## config.mk

```make
export PLATFORM = asap7
export DESIGN_NAME = pcie_dll_tx_fc_gate
export DESIGN_NICKNAME = d
export VERILOG_FILES = /design/src/rtl/pcie_pkg.sv /design/src/rtl/pcie_fc_credit_chk.sv /design/src/rtl/pcie_dll_tx_fc_gate.sv
export SDC_FILE = /design/constraint.sdc
export NUM_CORES = 1
export LEC_CHECK = 0
export BUFFER_PORTS_ARGS = -buffer_cell BUFx2_ASAP7_75t_R
export CAP_MARGIN = 20
export CORE_ASPECT_RATIO = 0.5
export CORE_MARGIN = 2
export CORE_UTILIZATION = 55
export CORNER = WC
export DETAILED_ROUTE_END_ITERATION = 6
export PLACE_DENSITY = 0.74
export SLEW_MARGIN = 20
export SYNTH_ARGS = -nofsm -noshare
export SYNTH_HDL_FRONTEND = slang
export SYNTH_SLANG_ARGS = --single-unit
export TNS_END_PERCENT = 100
```

## constraint.sdc

```tcl
# times in ps, capacitances in fF
create_clock -name sclk -period 2200 [get_ports sclk]
set_input_delay 110 -clock sclk [delete_from_list [all_inputs] [get_ports sclk]]
set_output_delay 110 -clock sclk [all_outputs]
set_load 1 [all_outputs]
```

## src/rtl/pcie_pkg.sv

```systemverilog
// ----------------------------------------------------------------------------
// pcie_pkg
// Shared types and constants for the Data Link Layer transmit flow-control
// gate. It holds the FC DLLP type codes, the FC type and link state enums,
// the per-counter credit state record and a DLLP type decoder.
// ----------------------------------------------------------------------------
package pcie_pkg;

    // Widest credit counter held by the credit-check block. Narrower counters
    // keep their upper bits at zero and do all arithmetic modulo 2^W.
    localparam int FC_CNT_W = 12;

    // FC DLLP type codes, bits [7:3] of the DLLP type byte.
    localparam logic [4:0] DLLP_INITFC1_P   = 5'b01000;
    localparam logic [4:0] DLLP_INITFC1_NP  = 5'b01010;
    localparam logic [4:0] DLLP_INITFC1_CPL = 5'b01100;
    localparam logic [4:0] DLLP_INITFC2_P   = 5'b11000;
    localparam logic [4:0] DLLP_INITFC2_NP  = 5'b11010;
    localparam logic [4:0] DLLP_INITFC2_CPL = 5'b11100;
    localparam logic [4:0] DLLP_UPDFC_P     = 5'b10000;
    localparam logic [4:0] DLLP_UPDFC_NP    = 5'b10010;
    localparam logic [4:0] DLLP_UPDFC_CPL   = 5'b10100;

    typedef enum logic [1:0] {
        FC_P   = 2'd0,
        FC_NP  = 2'd1,
        FC_CPL = 2'd2
    } fc_type_e;

    typedef enum logic [1:0] {
        DL_INACTIVE = 2'd0,
        FC_INIT1    = 2'd1,
        FC_INIT2    = 2'd2,
        DL_ACTIVE   = 2'd3
    } dl_state_e;

    typedef enum logic [1:0] {
        FCK_NONE   = 2'd0,
        FCK_INIT1  = 2'd1,
        FCK_INIT2  = 2'd2,
        FCK_UPDATE = 2'd3
    } fc_kind_e;

    typedef struct packed {
        logic [FC_CNT_W-1:0] limit;
        logic [FC_CNT_W-1:0] consumed;
        logic                infinite;
    } fc_cnt_t;

    typedef struct packed {
        fc_kind_e kind;
        fc_type_e fctype;
    } fc_dllp_t;

    // Classifies a DLLP type byte. Anything that is not an FC DLLP on VC0
    // decodes to FCK_NONE so the caller can ignore it.
    function automatic fc_dllp_t fc_dllp_decode(input logic [7:0] dtype);
        fc_dllp_t d;
        d.kind   = FCK_NONE;
        d.fctype = FC_P;
        if (dtype[2:0] == 3'b000) begin
            case (dtype[7:3])
                DLLP_INITFC1_P:   begin d.kind = FCK_INIT1;  d.fctype = FC_P;   end
                DLLP_INITFC1_NP:  begin d.kind = FCK_INIT1;  d.fctype = FC_NP;  end
                DLLP_INITFC1_CPL: begin d.kind = FCK_INIT1;  d.fctype = FC_CPL; end
                DLLP_INITFC2_P:   begin d.kind = FCK_INIT2;  d.fctype = FC_P;   end
                DLLP_INITFC2_NP:  begin d.kind = FCK_INIT2;  d.fctype = FC_NP;  end
                DLLP_INITFC2_CPL: begin d.kind = FCK_INIT2;  d.fctype = FC_CPL; end
                DLLP_UPDFC_P:     begin d.kind = FCK_UPDATE; d.fctype = FC_P;   end
                DLLP_UPDFC_NP:    begin d.kind = FCK_UPDATE; d.fctype = FC_NP;  end
                DLLP_UPDFC_CPL:   begin d.kind = FCK_UPDATE; d.fctype = FC_CPL; end
                default:          d.kind = FCK_NONE;
            endcase
        end
        return d;
    endfunction

endpackage

```

## src/rtl/pcie_fc_credit_chk.sv

```systemverilog
// ----------------------------------------------------------------------------
// pcie_fc_credit_chk
// One flow-control credit counter: credit limit, credits consumed and the
// infinite flag, plus the "enough credits" compare and the UpdateFC error
// check. All arithmetic is modulo 2^W.
// Ports:
//   sclk, sreset   clock and synchronous active-high reset
//   i_clr          clear everything (link down)
//   i_load         InitFC1 load: limit = i_val, consumed = 0, infinite = (i_val == 0)
//   i_upd          UpdateFC: overwrite limit unless infinite
//   i_consume      grant commit: consumed += i_need unless infinite
//   i_val          advertised credit value (zero-extended)
//   i_need         credits needed by the pending TLP (zero-extended)
//   o_ok           enough credits for i_need
//   o_upd_err      i_upd is set and the advertised value is illegal
// ----------------------------------------------------------------------------
module pcie_fc_credit_chk
    import pcie_pkg::*;
#(
    parameter int W = 8
) (
    input  logic                sclk,
    input  logic                sreset,
    input  logic                i_clr,
    input  logic                i_load,
    input  logic                i_upd,
    input  logic                i_consume,
    input  logic [FC_CNT_W-1:0] i_val,
    input  logic [FC_CNT_W-1:0] i_need,
    output logic                o_ok,
    output logic                o_upd_err
);

    localparam logic [FC_CNT_W-1:0] MASK = FC_CNT_W'((32'd1 << W) - 32'd1);
    localparam logic [FC_CNT_W-1:0] HALF = FC_CNT_W'(32'd1 << (W - 1));

    fc_cnt_t             r_cnt;
    logic [FC_CNT_W-1:0] w_val;
    logic [FC_CNT_W-1:0] w_need;
    logic [FC_CNT_W-1:0] w_room;
    logic [FC_CNT_W-1:0] w_upd_room;

    assign w_val      = i_val & MASK;
    assign w_need     = i_need & MASK;
    // Remaining window after this TLP; anything past half the counter range
    // means the TLP would overrun the advertised limit.
    assign w_room     = (r_cnt.limit - r_cnt.consumed - w_need) & MASK;
    assign w_upd_room = (w_val - r_cnt.consumed) & MASK;

    assign o_ok      = r_cnt.infinite || (w_need == '0) || (w_room <= HALF);
    assign o_upd_err = i_upd && (r_cnt.infinite ? (w_val != '0) : (w_upd_room > HALF));

    always_ff @(posedge sclk) begin
        if (sreset || i_clr) begin
            r_cnt <= '0;
        end else if (i_load) begin
            r_cnt.limit    <= w_val;
            r_cnt.consumed <= '0;
            r_cnt.infinite <= (w_val == '0);
        end else begin
            // An illegal window is still written; the error is only flagged.
            if (i_upd && !r_cnt.infinite) begin
                r_cnt.limit <= w_val;
            end
            if (i_consume && !r_cnt.infinite) begin
                r_cnt.consumed <= (r_cnt.consumed + w_need) & MASK;
            end
        end
    end

endmodule

```

## src/rtl/pcie_dll_tx_fc_gate.sv

```systemverilog
// ----------------------------------------------------------------------------
// pcie_dll_tx_fc_gate
// Transmit-side flow-control gate of the Data Link Layer. Tracks the
// InitFC1 / InitFC2 / DL_Active bring-up from received FC DLLPs, keeps the
// P/NP/Cpl header and data credit counters for VC0 and grants TLPs only when
// both header and data credits suffice.
// Ports:
//   sclk, sreset     clock and synchronous active-high reset
//   link_up_i        physical link up; low forces DL_INACTIVE and clears credits
//   dllp_valid_i     CRC-good DLLP on dllp_i this cycle
//   dllp_i           [31:24] type, [23:22] HdrScale, [21:14] HdrFC,
//                    [13:12] DataScale, [11:0] DataFC
//   tlp_req_i        TLP request, held until tlp_gnt_o
//   tlp_type_i       0 = P, 1 = NP, 2 = Cpl, 3 = never granted
//   tlp_data_cr_i    data credits needed by the TLP
//   tlp_gnt_o        one-cycle grant pulse
//   dl_state_o       link state (dl_state_e encoding)
//   dl_up_o          link state is DL_ACTIVE
//   fc_err_o         one-cycle pulse on an FC protocol error
// ----------------------------------------------------------------------------
module pcie_dll_tx_fc_gate
    import pcie_pkg::*;
#(
    parameter int HDR_FC_W  = 8,
    parameter int DATA_FC_W = 12,
    parameter int REQ_DC_W  = 10
) (
    input  logic                sclk,
    input  logic                sreset,
    input  logic                link_up_i,
    input  logic                dllp_valid_i,
    input  logic [31:0]         dllp_i,
    input  logic                tlp_req_i,
    input  logic [1:0]          tlp_type_i,
    input  logic [REQ_DC_W-1:0] tlp_data_cr_i,
    output logic                tlp_gnt_o,
    output logic [1:0]          dl_state_o,
    output logic                dl_up_o,
    output logic                fc_err_o
);

    dl_state_e r_state;
    logic [2:0] r_seen;
    logic       r_gnt;
    logic       r_dl_up;
    logic       r_fc_err;

    fc_dllp_t   w_dec;
    logic       w_is_init1;
    logic       w_is_init2;
    logic       w_is_upd;
    logic       w_clr;
    logic [2:0] w_load;
    logic [2:0] w_upd;
    logic [2:0] w_consume;
    logic [2:0] w_type_sel;
    logic [2:0] w_hdr_ok;
    logic [2:0] w_data_ok;
    logic [2:0] w_hdr_err;
    logic [2:0] w_data_err;
    logic [2:0] w_seen_next;
    logic       w_grant;
    logic       w_err;
    logic       w_unused_scale;

    logic [FC_CNT_W-1:0] w_hdr_val;
    logic [FC_CNT_W-1:0] w_data_val;
    logic [FC_CNT_W-1:0] w_data_need;

    // Scale fields are not supported; credits are taken as unscaled.
    assign w_unused_scale = ^{dllp_i[23:22], dllp_i[13:12]};

    assign w_dec      = fc_dllp_decode(dllp_i[31:24]);
    assign w_is_init1 = dllp_valid_i && (w_dec.kind == FCK_INIT1);
    assign w_is_init2 = dllp_valid_i && (w_dec.kind == FCK_INIT2);
    assign w_is_upd   = dllp_valid_i && (w_dec.kind == FCK_UPDATE);
    assign w_clr      = !link_up_i;

    assign w_hdr_val   = FC_CNT_W'(dllp_i[21:14]);
    assign w_data_val  = dllp_i[11:0];
    assign w_data_need = FC_CNT_W'(tlp_data_cr_i);

    generate
        for (genvar gi = 0; gi < 3; gi++) begin : g_fc
            logic w_hit;
            assign w_hit          = (w_dec.fctype == fc_type_e'(2'(gi)));
            assign w_type_sel[gi] = (tlp_type_i == 2'(gi));
            // Only the first InitFC1 of each type is recorded.
            assign w_load[gi]     = (r_state == FC_INIT1) && link_up_i && w_is_init1 && w_hit && !r_seen[gi];
            assign w_upd[gi]      = (r_state == DL_ACTIVE) && link_up_i && w_is_upd && w_hit;
            assign w_consume[gi]  = w_grant && w_type_sel[gi];

            pcie_fc_credit_chk #(.W(HDR_FC_W)) u_hdr (
                .sclk      (sclk),
                .sreset    (sreset),
                .i_clr     (w_clr),
                .i_load    (w_load[gi]),
                .i_upd     (w_upd[gi]),
                .i_consume (w_consume[gi]),
                .i_val     (w_hdr_val),
                .i_need    (FC_CNT_W'(1)),
                .o_ok      (w_hdr_ok[gi]),
                .o_upd_err (w_hdr_err[gi])
            );

            pcie_fc_credit_chk #(.W(DATA_FC_W)) u_data (
                .sclk      (sclk),
                .sreset    (sreset),
                .i_clr     (w_clr),
                .i_load    (w_load[gi]),
                .i_upd     (w_upd[gi]),
                .i_consume (w_consume[gi]),
                .i_val     (w_data_val),
                .i_need    (w_data_need),
                .o_ok      (w_data_ok[gi]),
                .o_upd_err (w_data_err[gi])
            );
        end
    endgenerate

    // Type 3 selects no counter, so it can never pass. The !r_gnt term gives
    // the requester one cycle to drop its request after a grant.
    assign w_grant = (r_state == DL_ACTIVE) && link_up_i && tlp_req_i && !r_gnt
                     && (|(w_hdr_ok & w_data_ok & w_type_sel));
    assign w_err       = |(w_hdr_err | w_data_err);
    assign w_seen_next = r_seen | w_load;

    always_ff @(posedge sclk) begin
        if (sreset || !link_up_i) begin
            r_state  <= DL_INACTIVE;
            r_seen   <= '0;
            r_gnt    <= 1'b0;
            r_dl_up  <= 1'b0;
            r_fc_err <= 1'b0;
        end else begin
            r_gnt    <= w_grant;
            r_fc_err <= w_err;
            case (r_state)
                DL_INACTIVE: begin
                    r_state <= FC_INIT1;
                end
                FC_INIT1: begin
                    r_seen <= w_seen_next;
                    if (&w_seen_next) begin
                        r_state <= FC_INIT2;
                    end
                end
                FC_INIT2: begin
                    if (w_is_init2 || w_is_upd) begin
                        r_state <= DL_ACTIVE;
                        r_dl_up <= 1'b1;
                    end
                end
                default: begin
                    r_state <= DL_ACTIVE;
                    r_dl_up <= 1'b1;
                end
            endcase
        end
    end

    assign tlp_gnt_o  = r_gnt;
    assign dl_state_o = r_state;
    assign dl_up_o    = r_dl_up;
    assign fc_err_o   = r_fc_err;

endmodule
```

==> impl_results.md <==
- Outcome: finished clean
- Worst Skew: 10.0 ps
- Drt drc: 0
- Starting density of the core: 56.5%
- Syn_area_per_cell: 0.126 µm²
- Sequential fraction of the synthesis area: 21.0%
- H-tree depth: 4
- Max clock buf depth: 2
- Async SR Flop Fraction: 0%
- Crit path launch type: flip-flop
- RSZ-0062 raised after global routing: false
- Worst hold path type: in2reg
- Maximum clock frequency: 0.906 GHz
- First-pass detailed-route iteration total: 4
- Post-layout minimum cycle time: 1103 ps
- Max Slew Vio Count: 0
- Mapped Area: 186 µm²
- Most used cell, CP: FAx1
- Tcrit/Tclk final: 50.1%
- Synth top cells by count: INVx1 (162), DFFHQNx1 (134), BUFx2 (132), NAND2x1 (108), XNOR2x2 (93)
- Yosys reg bits: 134
- Initial DRC Count: 325
- Kind of critical path: reg2reg
- # clock sinks: 134
- Routability cong.: 0.585
- Layout net count: 1507
- Largest cells by area after synthesis: DFFHQNx1 (21%), XNOR2x2 (8.0%), FAx1 (6.5%)
- CTS Buf Count: 17
- Vias: 12900
- WP data required: 2289 ps
- CP arrival: 1192 ps
- Slowest stage delay, CP: 120 ps
- Area of the core: 329 µm²
- Post-route setup slack: 1097 ps
- CTS clk-pin slew, worst paths: 18 ps
- Worst-Skew Late Latency: 115 ps
- Yosys warnings: 1
- DRT antenna net count: 0
- Postcts setup bufs: 0
- Power Density: 892 nW/µm²
- Proportion of netlist area held by the largest area contributor: 21.0%
- FF-to-FF End: g_fc[1].u_data.r_cnt[11]
- R2R setup slack: 1097 ps
- Crit-path slowest cell: DFFHQNx1
- Layout cell share with drive strength beyond 1: 40.7%
- Worst Tran Pin Value: 249 ps
- Ys flop type: DFFHQNx1
- Vias in the first global route: 11600
- Synth unique cells: 55
- ANT cells: 0
- Drt via density: 8.43
- Max cap viols: 0
- Crit. End Element: flip-flop
- Cell family with most CP delay: simple AND/OR/NAND/NOR gates
- CP max FO: 17
- Setup TNS: 0 ps
- Cell count of the worst reg-to-reg path: 18
- Finish-stage setup viols: 0
- Hold Buf Count CTS: 0
- Largest net degree at the start of global routing: 49
- Worst path cell trace: INVx1 > OR2x2 > MAJx2 > FAx1 > FAx1 > FAx1 > INVx1 > FAx1 > XNOR2x2 > XNOR2x2 > AND5x1 > OAI21x1 > NOR3x1 > AND5x2 > OR4x2 > OA211x2 > NAND2x2 > OA211x2
- Critical path depth: 18
- Row count: 47
- Full die area: 510 µm²
- Buf+Inv Stages, Crit Path: 2
- Final Hold Fails: 0
- Final WL: 3890 µm
- CTS Root Cell: BUFx8
- Critical path endpoint: g_fc[1].u_data.r_cnt[11]
- # IOs: 54
- Critical Path Source: g_fc[2].u_hdr.r_cnt[1]
- Avg WL per Cell: 2.54 µm
- Die Y: 17.0 µm
- Post_cts resized: 0
- Final HPWL DP: 2980 µm
- Area Overhead vs Synth: 1.29%
- Die X: 30.0 µm
- First-pass GRT wire length: 6070 µm
- CTS tree: done
- Post-place setup slack: 1022 ps
- Slew headroom: 22.3%
- Most frequent cell after synthesis: INVx1
- Total global-route track usage: 9.21%
- Leading area contributor after synthesis: DFFHQNx1
- Post-Syn Nets: 1587
- Critical R2R Launch: g_fc[2].u_hdr.r_cnt[1]
- # port buffers: 49
- Peak VDD IR: 0.604 mV
- Hold depth: 2
- Cells after synthesis: 1479
- Static Leak: 2340 nW
- Overflow after GRT: 0
how the worst min path moves through the flow:
stage                from                 endpoint  slack [ps]
2_1_floorplan     dl_up_o                  dl_up_o          76
5_1_grt        dllp_i[20]  g_fc[1].u_hdr.r_cnt[19]          57
3_3_place_gp      dl_up_o                  dl_up_o          79
3_5_place_dp      dl_up_o                  dl_up_o          81
6_report       dllp_i[20]  g_fc[2].u_hdr.r_cnt[19]          60
4_1_cts        dllp_i[20]  g_fc[0].u_hdr.r_cnt[19]          58
kinds of logic (layout without fill, tap and decap cells):
group	after synthesis	after routing	share of synthesized area, %
xor gates and xnor gates	145	145	12.6
adders and majority gates	147	147	12.7
buffers and inverters	318	251	10.6
DFF	134	134	21.0
AOI/OAI and AO/OA	320	320	21.9
and+or+nand+nor	415	415	21.2
power by group:
part / switching (mW) / leakage [nW] / internal, mW / total (mW)
clock: 0.0263 / 158 / 0.0542 / 0.0806
combinational: 0.0149 / 1840 / 0.0132 / 0.0299
sequential: 0.0000187 / 335 / 0.0572 / 0.0575
per-layer routing:
| layer | wire, µm | global-route usage (%) | vias to the layer above |
|---|---|---|---|
| M1 | - | - | 4741 |
| M2 | 1440 | 21.6 | 7319 |
| M3 | 1900 | 18.6 | 742 |
| M4 | 443 | 2.33 | 92 |
| M5 | 101 | 2.04 | 0 |
| M6 | 0 | 0 | 0 |
| M7 | 0 | 0 | - |
area by class of cell:
class                      count  area, µm²
fill                        1564        141
multi-input combinational   1027        127
sequential                   134       39.1
clock buffer                  29       7.25
inverter                     164       7.25
timing repair buffer          55       4.01
tap                          118       3.44
clock inverter                 3      0.248
per-stage QoR:
step | power (mW) | utilization, % | cells | hold slack, ps | cell area (µm²)
global route | 0.172 | 57.3 | 1530 | 57.2 | 188
floorplan | 0.0851 | - | 1479 | 76.2 | 186
detailed placement | 0.0889 | 55.0 | 1498 | 80.9 | 181
global placement | 0.0885 | 55.0 | 1498 | 78.7 | 181
CTS | 0.168 | 57.3 | 1530 | 58.1 | 188
finish | 0.168 | 57.3 | 1530 | 59.9 | 188
placed cells by master (no fill, tap or decap), types with 38 or more instances in the layout:
cell,instances
INVx1,162
DFFHQNx1,134
NAND2x1,108
XNOR2x2,93
OA211x2,91
MAJx2,88
FAx1,59
BUFx2,58
AND3x1,55
AO21x1,54
AND2x2,47
XOR2x2,45
OR3x1,38
registers in the layout (all words and copies together) (netlist names):
register	flops
g_fc.u_data.r_cnt	75
g_fc.u_hdr.r_cnt	51
r_seen	3
dl_state_o	2
dl_up_o	1
fc_err_o	1
tlp_gnt_o	1
Power figures use the tool's default switching activity.
